## config.mk

```make
export PLATFORM = asap7
export DESIGN_NAME = gcd_inner
export DESIGN_NICKNAME = d
export VERILOG_FILES = /design/src/rtl/gcd_inner.sv
export SDC_FILE = /design/constraint.sdc
export NUM_CORES = 1
export LEC_CHECK = 0
export BUFFER_PORTS_ARGS = -buffer_cell BUFx2_ASAP7_75t_R
export CAP_MARGIN = 0
export CELL_PAD_IN_SITES_DETAIL_PLACEMENT = 1
export CELL_PAD_IN_SITES_GLOBAL_PLACEMENT = 2
export CORE_UTILIZATION = 30
export CORNER = WC
export CTS_CLUSTER_DIAMETER = 50
export DETAILED_ROUTE_END_ITERATION = 12
export PLACE_DENSITY = 0.68
export SETUP_SLACK_MARGIN = 30.0
export SYNTH_ARGS = -nofsm -noshare
export SYNTH_HDL_FRONTEND = slang
export SYNTH_SLANG_ARGS = --single-unit
```

## constraint.sdc

```tcl
# times in ps, capacitances in fF
create_clock -name clock -period 1185 [get_ports clock]
set_input_delay 118.5 -clock clock [delete_from_list [all_inputs] [get_ports clock]]
set_output_delay 118.5 -clock clock [all_outputs]
set_load 5 [all_outputs]
```

## src/rtl/gcd_inner.sv

```systemverilog
// Subtractive GCD engine: loads an operand pair, then iterates one subtraction per clock until y reaches zero.
// Optional macro GCD_INNER_ZERO_GUARD_EN: a load with io_a=0 and io_b!=0 finishes at once instead of spinning forever.
module gcd_inner #(
  parameter int WIDTH = 16
) (
  input  logic             clock,
  input  logic             reset,
  input  logic [WIDTH-1:0] io_a,
  input  logic [WIDTH-1:0] io_b,
  input  logic             io_e,
  output logic [WIDTH-1:0] io_z,
  output logic             io_v
);

  logic [WIDTH-1:0] x;
  logic [WIDTH-1:0] y;

  // NOTE: state registers use non-blocking assignments so every register samples pre-edge values.
  always_ff @(posedge clock or negedge reset) begin
    if (!reset) begin
      x <= '0;
      y <= '0;
    end else if (io_e) begin
`ifdef GCD_INNER_ZERO_GUARD_EN
      // gcd(0,b) = b; store it finished rather than letting y-x=y repeat forever.
      if (io_a == '0 && io_b != '0) begin
        x <= io_b;
        y <= '0;
      end else begin
        x <= io_a;
        y <= io_b;
      end
`else
      x <= io_a;
      y <= io_b;
`endif
    end else if (y != '0) begin
      // Always subtract the smaller from the larger, so the difference never wraps.
      if (x > y) x <= x - y;
      else       y <= y - x;
    end
  end

  assign io_z = x;
  assign io_v = (y == '0);

endmodule

```

# --- Yosys cells after proc, flatten, opt, wreduce, memory -nomap -nowiden ---
# Cells that the tools add are included.
word_totals:
  register_bits: 32
  in_bits: 35
  output_inout_bits: 17
  wordCells: 18
classes:
  add_sub_neg: 2
  n_lt_le_gt_ge: 1
  n_eq_ne: 1
  muxes: 6
  reduce_logical: 6
ops:
  columns: ["cell", "count"]
  rows:
  - ["$mux 16", 6]
  - ["$sub 16x16->16", 2]
  - ["$gt 16x16->1", 1]
  - ["$logic_not 16->1", 1]
  - ["$reduce_bool 16->1", 1]
  - ["$reduce_and 2->1", 2]
  - ["$reduce_bool 2->1", 2]
  - ["$ne 2x2->1 const B", 1]

# --- Longest topological paths before layout ---
# Gate-level depths: netlist of run 1.
logic_depth:
  word_depth: 4
  ltp_mapped: 12

# --- Least setup slack after synthesis of run 1 ---
# OpenSTA, ideal clock, no wires.
synth_path:
  path_kind: "register to register"
  startpoint: "reg x[1], in the netlist io_z[1]"
  endpoint: "reg y[10]"
  t_arrival_ps: 619.9
  required_ps: 1174.1
  path_slack_ps: 554.2
  stages_incl_launch_ff: 11
  n_path_buf: 1
  period_less_slack_ps: 630.8
  path_cell_list: "DFFASRHQNx1 INVx1 FAx1 MAJx2 MAJx2 AO21x1 AOI22x1 XNOR2x2 OR3x1 OA211x2 BUFx3"
synth_between:
  elab_chain_len: 4
  word_cells_on_any_way: 7
  cone_classes: "add/sub: 1; order compare: 1; eq/ne: 1; mux: 3; reduce/logical: 1"
synth_lines:
  columns: ["element", "line_no", "text"]
  rows:
  - ["start, declared", "15", "logic [WIDTH-1:0] x;"]
  - ["start signal, assigned", "34", "x <= io_a;"]
  - ["start signal, assigned", "39", "if (x > y) x <= x - y;"]
  - ["$sub 16x16->16", "40", "else y <= y - x;"]
  - ["$mux 16", "39", null]
  - ["$mux 16", "37", "end else if (y != '0) begin"]
  - ["$mux 16", "23", "end else if (io_e) begin"]
  - ["end signal, assigned", "35", "y <= io_b;"]
  - ["end signal, assigned", "40", null]
  - ["end, declared", "16", "logic [WIDTH-1:0] y;"]
# Several ways; a longest one is shown, not always the timed one. The select of a mux whose other input is x is not followed.
# A chain may end at the register's enable or synchronous reset.

# --- Worst setup path after layout of run 1 ---
layout_path:
  startpoint: "reg y[14]"
  endpoint: "reg x[7], in the netlist io_z[7]"
layout_between:
  elab_chain_len: 3
  word_cells_on_any_way: 5
  cone_classes: "order compare: 1; reduce/logical: 4"
layout_lines:
  columns: ["element", "line_no"]
  rows:
  - ["$gt 16x16->1 or $reduce_bool 16->1 (tied branches)", "39, 37"]
  - ["$reduce_bool 2->1 (no line)", null]
  - ["$reduce_and 2->1 (no line) (*)", null]
# Mark *: on every way between the ends. The rest lies on a longest branch, timed or not.

==> impl_metrics.py, run 1 <==
metrics = {
    "clocking": {
        "cts_setup_buffers": 0,
        "cts_resized": 0,
        "clk_path_buf_depth": 2,
        "clk_root_buffer_cell": "BUFx4",
        "hold_buffers": 0,
        "htreeDepth": 2,
        "cts_tree": "done",
        "clk_pin_slew_ps": 33,
        "cts.sink_count": 32,
        "cts_made_buffers": 5,
        "clock_latency_ps": 82,
    },
    "final_layout": {
        "layout_commonest_cell": "BUFx2",
        "diodes": 0,
        "final_cell_mix": "BUFx2 (55), XNOR2x2 (44), AND2x2 (43)",
        "fillers": 1105,
        "syn_to_final_growth_pct": 9.789,
        "drive_above_1_share": 0.4325,
        "nNetsFinal": 540,
    },
    "flow_run": {
        "drv_cap": 0,
    },
    "route": {
        "routed_wl_um": 1494,
        "highest_layer": "M5",
        "route.vias.total": 4347,
        "drt-pass1-iter-count": 4,
        "wirelength_m2_um": 643,
        "drt-vias-per-instance": 7.197,
        "drc": 0,
        "wl_per_cell_um": 2.474,
        "drtIter0Drc": 107,
        "dr_wl_m3_um": 729,
        "final_antenna_net_count": 0,
        "route.m4.wl_um": 87,
    },
    "synth": {
        "seq_area_frac_synth": 0.2115,
        "syn_avg_cell_area_um2": 0.1283,
        "synthArstFlopShare": 1.000,
        "synth_ff_type": "DFFASRHQNx1",
        "synth_cells": 447,
        "synth_seq_cells": 32,
        "synth_top_area_frac": 0.2115,
        "yosysUniqueCellTypes": 45,
        "synthesis.area_um2": 57.34,
        "ys_warn_count": 1,
        "synth_area_leader_cell": "DFFASRHQNx1",
        "synth_area_leaders": "DFFASRHQNx1 (21%), XNOR2x2 (12%), AND2x2 (6.6%)",
    },
    "critical_path": {
        "reg2regPathDepth": 8,
        "cp-end-kind": "register",
        "cp-start-kind": "register",
        "crit_arrival_ps": 737,
        "crit_fanout": 23,
        "r2r-end": "io_z[7]",
        "reg2reg_slack_ps": 503,
        "r2r_start": "y[14]",
        "worstPathRequired_ps": 1239,
        "worst-setup-path-type": "register to register",
    },
    "timing": {
        "rsz0062_at_grt": "no",
        "setup_viol": 0,
        "fin_tns_setup_ps": 0,
        "relSlewSlack": 0.2343,
        "fmax_ghz": 1.466,
        "period_share": 0.5758,
        "tightest_slew_ps": 245.0,
        "slew_violations": 0,
        "skew_ps": 4.911,
        "layout_min_cycle_time_ps": 682.3,
        "final_hold_viol_count": 0,
    },
    "die": {
        "dieArea_um2": 250.4,
        "rows": 50,
        "initial_core_util": 0.3085,
        "core_um2": 185.9,
        "die_y_um": 15.83,
        "io-pin-count": 52,
        "die_w_um": 15.83,
    },
    "global_routing": {
        "groute.usage.overall": 0.07370,
        "grt_overflow": 0,
        "grt_pass1_vias": 4106,
        "grt_pass1_wl_um": 2274,
        "grt_max_degree": 33,
    },
    "worst_hold_path": {
        "holdPathEnd": "y[5]",
        "hp-start": "io_b[5]",
        "hold_class": "input pin to register",
        "worstHoldPathCells": 3,
    },
    "place": {
        "hpwlAfterDp_um": 1166,
        "globalplace.congestion": 0.5889,
        "portBuffers": 51,
    },
    "outcome": {
        "status": "finished clean",
    },
}
## per-layer routing
| metal | GRT usage | vias to the layer above |
|---|---|---|
| M1 | - | 1636 |
| M6 | 0 | 0 |
| M7 | 0 | - |
| M3 | 0.1481 | 171 |
| M4 | 0.01892 | 32 |
| M2 | 0.1733 | 2508 |
| M5 | 0.01652 | 0 |
## state kept, by name (all words and copies together) (netlist names)
signal and cells:
y 16, io_z 16
## Yosys cell counts, drive strengths merged, types with 3 or more instances
cell	n
XNOR2	48
AND2	45
NAND2	40
INV	39
BUF	35
DFFASRHQN	32
AO21	26
OR3	18
OA211	17
AND3	13
AND4	13
OA21	13
AO221	12
OAI21	11
AO22	9
AO32	8
MAJ	8
NOR2	7
AOI211	6
XOR2	6
AOI21	5
OR2	5
NOR3	4
AOI221	3
OA31	3
OR4	3
OR5	3
## per-stage QoR
step	cell area, µm²	utilization	instances	worst slack (ps)	hold slack, ps
2_1_floorplan	58.70	-	478	554.2	90.25
3_3_place_gp	62.13	0.3342	596	520.2	138.8
3_5_place_dp	62.13	0.3342	596	507.9	140.2
4_1_cts	62.96	0.3387	604	503.2	55.88
5_1_grt	62.96	0.3387	604	477.4	55.42
6_report	62.96	0.3387	604	502.7	58.79
## how the worst max path moves through the flow
stage                 start       to  slack (ps)  cells after the start
floorplan           io_z[1]    y[10]         554                     10
global placement      y[14]  io_z[8]         520                      8
detailed placement    y[14]  io_z[2]         508                      8
CTS                   y[14]  io_z[8]         503                      8
global route          y[14]  io_z[4]         477                      8
finish                y[14]  io_z[7]         503                      8
## cells by family after synthesis
family          count (synthesis)  share of synthesized area
simple gates                  154                     0.2510
compound gates                122                     0.2682
buf+inv                        74                    0.09102
xor+xnor                       54                     0.1520
flops                          32                     0.2115
fa+ha+maj                      10                    0.02543
other cells                     1                  0.0007628
## final cells by class
class,count,area (µm²),area share
clock buffers,8,0.8311,0.01320
well taps,100,2.916,0.04632
multi-input cells,340,39.95,0.6346
flip-flops and latches,32,12.13,0.1927
inverters,39,1.866,0.02964
tie cells,32,1.400,0.02223
repair buffers,53,3.864,0.06137
## critical path: stages, from the launching register on
cell         delay (ps)
DFFASRHQNx1         147
AND4x1               63
AND5x1               63
AND3x1              100
AOI21x1              33
OA31x2              108
AND2x2               61
XNOR2x2              43
AO21x1               27
Power of run 1 is not shown: default switching activity piles up to over one toggle a cycle in this logic, so the estimate is an artifact.
==> inputs of run 2 (changes only) <==
- ABC_AREA: not set -> 1
- PLACE_DENSITY: 0.68 -> 0.71
- clock period: 1185 -> 590 ps (I/O delays scaled with it)
==> run 2 against run 1 <==
Utilization increased by 4.4 points; synthesized cell count increased by 17%; maximum frequency grew 24%; clock-buffer cell count stayed put; sequential share of layout area decreased by 3.5 points; global-route usage grew 0.53 points; cell count increased by 31%; clock skew up 0.33 ps; sequential cell count did not move; die area increased by 6.6%; register-to-register slack lost 460 ps; critical path type unchanged; critical endpoint is now io_z[13].
==> impl_metrics.py, run 2 <==
metrics = {
    "synth": {
        "synth_top_area_frac": 0.1967,
        "synth-compound-area-share": 0.2653,
        "synthesis.area_um2": 61.66,
        "synth_ff_type": "DFFASRHQNx1",
        "syn_avg_cell_area_um2": 0.1181,
        "synth_adder_area_share": 0.01301,
        "synth_common_cells": "NAND2x1 (70), INVx1 (58), OAI21x1 (57)",
        "synth-simple-area-share": 0.3590,
        "ys_warn_count": 1,
        "yosysUniqueCellTypes": 33,
        "synth_seq_cells": 32,
        "synth_area_leaders": "DFFASRHQNx1 (20%), OAI21x1 (11%), NAND2x1 (9.9%)",
        "synth_area_leader_cell": "DFFASRHQNx1",
        "synth_xor_area_frac": 0.07543,
        "seq_area_frac_synth": 0.1967,
        "synth_comb_area_leader": "simple AND/OR/NAND/NOR gates",
        "synth_cells": 522,
        "synth.most_common_cell": "NAND2x1",
        "synthArstFlopShare": 1.000,
    },
    "worst_hold_path": {
        "hold_class": "input pin to register",
        "hp-start": "io_a[12]",
    },
    "global_routing": {
        "grt_pass1_vias": 4813,
        "grt_overflow": 0,
        "grt_pass1_wl_um": 2596,
        "groute.usage.overall": 0.07900,
        "grt_max_degree": 33,
    },
    "die": {
        "io-pin-count": 52,
        "dieArea_um2": 266.9,
        "die_w_um": 16.34,
        "rows": 52,
        "core_um2": 200.9,
        "die_y_um": 16.34,
        "initial_core_util": 0.3069,
    },
    "critical_path": {
        "worst-setup-path-type": "register to register",
        "critPathTopFamily": "simple AND/OR/NAND/NOR gates",
        "critPathBufInv": 3,
        "crit_slowest_cell": "DFFASRHQNx1",
        "crit_fanout": 5,
        "crit_arrival_ps": 605,
        "cpPeakStageDelay_ps": 120,
        "r2r_start": "io_z[8]",
        "startpoint": "io_z[8]",
        "cp-start-kind": "register",
        "crit_chain": "BUFx2, NAND2x1, NAND2x1, NOR2x1, NAND2x2, NOR2x1, NAND2x1, AOI21x1, AOI21x1, BUFx10, BUFx4f, AND2x2, NOR2x1",
        "cp-end-kind": "register",
        "worstPathRequired_ps": 644,
    },
    "timing": {
        "tightest_slew_ps": 247.3,
        "fin_tns_setup_ps": 0,
        "layout_min_cycle_time_ps": 551.0,
        "period_share": 0.9339,
        "worst_slack_ps": 38.98,
        "setup_viol": 0,
        "slew_violations": 0,
        "relSlewSlack": 0.2271,
        "fmax_ghz": 1.815,
        "skew_ps": 5.245,
        "final_hold_viol_count": 0,
        "worst_hold_slack_ps": 7.468,
        "rsz0062_at_grt": "yes",
    },
    "route": {
        "drt-pass1-iter-count": 4,
        "routed_wl_um": 1691,
        "drtIter0Drc": 84,
        "drc": 0,
        "drt-vias-per-instance": 6.227,
        "route.vias.total": 4938,
        "wl_per_cell_um": 2.132,
        "final_antenna_net_count": 0,
    },
    "final_layout": {
        "drive_above_1_share": 0.4369,
        "fillers": 1337,
        "final_cell_mix": "BUFx2 (121), NAND2x1 (69), OAI21x1 (57)",
        "diodes": 0,
        "syn_to_final_growth_pct": 24.69,
        "regArea_um2": 12.13,
        "final_cell_count_no_fill": 793,
        "nNetsFinal": 725,
        "multi_input_area_um2": 44.18,
        "layout_commonest_cell": "BUFx2",
    },
    "flow_run": {
        "drv_cap": 0,
    },
    "place": {
        "hpwlAfterDp_um": 1331,
        "post-place-ws_ps": 18.47,
        "portBuffers": 51,
        "placed_cells_incl_taps": 723,
        "globalplace.congestion": 0.5989,
    },
    "clocking": {
        "clk_pin_slew_ps": 35,
        "clk_root_buffer_cell": "BUFx4",
        "clk_path_buf_depth": 2,
        "clock_latency_ps": 82,
        "htreeDepth": 2,
        "cts.sink_count": 32,
        "cts_tree": "done",
        "cts_made_buffers": 5,
    },
    "outcome": {
        "status": "finished clean",
    },
}
run 2: worst paths after layout:
path | to | slack (ps) | cells after the start
max | io_z[13] | 39 | 13
min in group asynchronous | io_z[11] | 23 | 1
max in group asynchronous | io_z[3] | 514 | 1
min | io_z[12] | 7 | 3
max reg2reg | io_z[13] | 39 | 13
min reg2reg | y[0] | 120 | 3
run 2: repair_timing:
item | 4_1_cts | 5_1_grt
gates cloned | 1 | 0
hold buffers | 2 | 0
setup endpoints to repair | 25 | 23
gates resized for setup | 10 | 8
setup buffers | 33 | 26
endpoints found under the hold margin | 2 | 0
pin swaps | 14 | 17
run 2: per-layer routing:
layer | track usage | wire length [µm]
M6 | 0 | 0
M5 | 0.01462 | 36
M2 | 0.1852 | 698
M3 | 0.1650 | 850
M7 | 0 | 0
M4 | 0.01571 | 105
run 2: kinds of logic (layout without fill, tap and decap cells):
group                      after synthesis  count (layout)
other                                    1              32
buffers and inverters                   95             231
adders and majority gates                5               5
and+or+nand+nor                        214             214
AOI/OAI and AO/OA                      146             146
DFF                                     32              32
xor gates and xnor gates                29              29
run 2: per-stage QoR:
| step | util | instance area, µm² |
|---|---|---|
| 3_5_place_dp | 0.3514 | 70.60 |
| 4_1_cts | 0.3713 | 74.59 |
| 5_1_grt | 0.3827 | 76.88 |
| 6_report | 0.3827 | 76.88 |
| 3_3_place_gp | 0.3514 | 70.60 |
| 2_1_floorplan | - | 63.03 |
run 2: tightest hold or removal path: cells and delay by family:
kind,cells,cell delay (ps)
AOI/OAI and AO/OA,2,32
buffers and inverters,1,24
run 2: cell type report:
class                           instances  area share
Clock buffer                            8     0.01081
Inverter                               81     0.05329
Multi-Input combinational cell        394      0.5746
Sequential cell                        32      0.1578
Tap cell                              104     0.03945
Tie cell                               32     0.01821
Timing Repair Buffer                  142      0.1458
Power of run 2 is left out for the same reason.
==> inputs of run 3 (changes only) <==
- ABC_AREA: 1 -> not set
- PLACE_DENSITY: 0.71 -> 0.7
==> run 3 against run 2 <==
Cell count fell by 13%; largest cell class unchanged; utilization fell by 0.24 points; clock-buffer cell count did not move; global-route usage barely moved; via count fell by 3.9%; final area fell by 8.1%; critical endpoint is now y[8]; hold slack got worse by 2.3 ps; sequential cell count did not move; routed wire length fell by 6.6%; critical path depth fell by 2; die area fell by 6.2%.
==> impl_metrics.py, run 3 (same netlist as run 1, synthesis figures left out) <==
metrics = {
    "critical_path": {
        "cp-start-kind": "register",
        "crit_arrival_ps": 623,
        "r2r_start": "y[0]",
        "crit_fanout": 7,
        "reg2regPathDepth": 11,
        "crit_chain": "INVx2, AND2x4, FAx1, MAJx2, OA211x2, OA21x2, OA31x2, BUFx3, OR3x1, XNOR2x2, OAI21x1",
        "reg2reg_slack_ps": 16,
        "crit_slowest_cell": "DFFASRHQNx1",
        "cpPeakStageDelay_ps": 105,
        "critPathTopFamily": "compound AO/OA/AOI/OAI gates",
        "worstPathRequired_ps": 639,
        "critPathBufInv": 2,
        "r2r-end": "y[8]",
        "worst-setup-path-type": "register to register",
        "cp-end-kind": "register",
    },
    "final_layout": {
        "fillers": 1168,
        "drive_above_1_share": 0.5307,
        "fin_area_um2": 70.68,
        "final_cell_mix": "BUFx2 (111), XNOR2x2 (44), AND2x2 (37), NAND2x1 (37)",
        "syn_to_final_growth_pct": 23.26,
        "nNetsFinal": 622,
        "post-route-util": 0.3802,
        "diodes": 0,
        "layout_commonest_cell": "BUFx2",
    },
    "worst_hold_path": {
        "holdPathEnd": "y[7]",
        "hold_class": "input pin to register",
        "hp-start": "io_b[7]",
        "worstHoldPathCells": 3,
    },
    "timing": {
        "setup_viol": 0,
        "relSlewSlack": 0.2365,
        "rsz0062_at_grt": "yes",
        "fmax_ghz": 1.744,
        "period_share": 0.9721,
        "slew_violations": 0,
        "fin_tns_setup_ps": 0,
        "tightest_slew_ps": 244.3,
        "final_hold_viol_count": 0,
        "skew_ps": 5.082,
        "layout_min_cycle_time_ps": 573.5,
        "worst_hold_slack_ps": 5.126,
    },
    "route": {
        "routed_wl_um": 1580,
        "drt-pass1-iter-count": 4,
        "final_antenna_net_count": 0,
        "drtIter0Drc": 114,
        "wl_per_cell_um": 2.303,
        "drc": 0,
        "route.vias.total": 4744,
        "drt-vias-per-instance": 6.915,
    },
    "outcome": {
        "status": "finished clean",
    },
    "global_routing": {
        "grt_max_degree": 42,
        "grt_pass1_wl_um": 2457,
        "grt_overflow": 0,
        "grt_pass1_vias": 4674,
        "groute.usage.overall": 0.07898,
    },
    "die": {
        "die_w_um": 15.83,
        "core_um2": 185.9,
        "initial_core_util": 0.3085,
        "dieArea_um2": 250.4,
        "die_y_um": 15.83,
        "rows": 50,
        "io-pin-count": 52,
    },
    "clocking": {
        "clk_path_buf_depth": 2,
        "clk_root_buffer_cell": "BUFx4",
        "clock_latency_ps": 83,
        "cts_tree": "done",
        "cts.sink_count": 32,
        "clk_pin_slew_ps": 34,
        "htreeDepth": 2,
        "cts_made_buffers": 5,
    },
    "place": {
        "postPlaceCellArea_um2": 66.95,
        "hpwlAfterDp_um": 1239,
        "portBuffers": 51,
        "globalplace.congestion": 0.5571,
    },
    "flow_run": {
        "drv_cap": 0,
    },
}
run 3: cell types whose count changed in the layout (fill, tap and decap cells not counted), moves of 12 or more:
cell,change
NOR2x2,-18
XNOR2x2,+39
INVx1,-30
NAND2x1,-32
AOI21x1,-47
XOR2x2,-18
AO221x1,+12
NOR2x1,-36
OAI21x1,-46
NAND2x2,-23
OR3x1,+17
OA211x2,+17
run 3: worst max-delay path by stage:
stage / start / to / depth (start not counted)
3_5_place_dp: io_z[0] / y[12] / 11
2_1_floorplan: y[0] / y[1] / 12
4_1_cts: y[0] / y[6] / 10
5_1_grt: io_z[0] / y[8] / 11
3_3_place_gp: io_z[0] / y[12] / 11
6_report: y[0] / y[8] / 11
run 3: per-layer routing:
| metal | global-route usage | up-vias | wire length, µm |
|---|---|---|---|
| M4 | 0.01908 | 34 | 93 |
| M6 | 0 | 0 | 0 |
| M3 | 0.1660 | 211 | 791 |
| M1 | - | 1801 | - |
| M5 | 0.01553 | 0 | 37 |
| M7 | 0 | - | 0 |
| M2 | 0.1801 | 2698 | 658 |
run 3: worst reg2reg max path, stage by stage, from the launching register on:
cell,delay (ps)
DFFASRHQNx1,105
INVx2,22
AND2x4,31
FAx1,30
MAJx2,50
OA211x2,51
OA21x2,43
OA31x2,58
BUFx3,42
OR3x1,48
XNOR2x2,44
OAI21x1,17
run 3: through the flow:
stage,cells,setup WS [ps]
CTS,681,10.86
finish,686,16.48
global route,686,2.465
detailed placement,657,-7.180
floorplan,478,-16.20
global placement,657,-7.054
run 3: area by class of cell:
type | count | area [µm²] | share of cell area
tie cells | 32 | 1.400 | 0.01980
inverters | 39 | 1.939 | 0.02743
repair buffers | 135 | 10.69 | 0.1512
multi-input cells | 340 | 40.52 | 0.5732
clock buffers | 8 | 1.094 | 0.01547
flip-flops and latches | 32 | 12.13 | 0.1716
well taps | 100 | 2.916 | 0.04125
run 3: what timing repair did:
item,4_1_cts,5_1_grt
resized for setup,9,22
hold endpoints to repair,6,1
pin swaps,18,14
gates cloned,1,0
hold buffers,6,1
setup buffers,9,4
endpoints found under the setup margin,24,30
Power of run 3 is left out for the same reason.
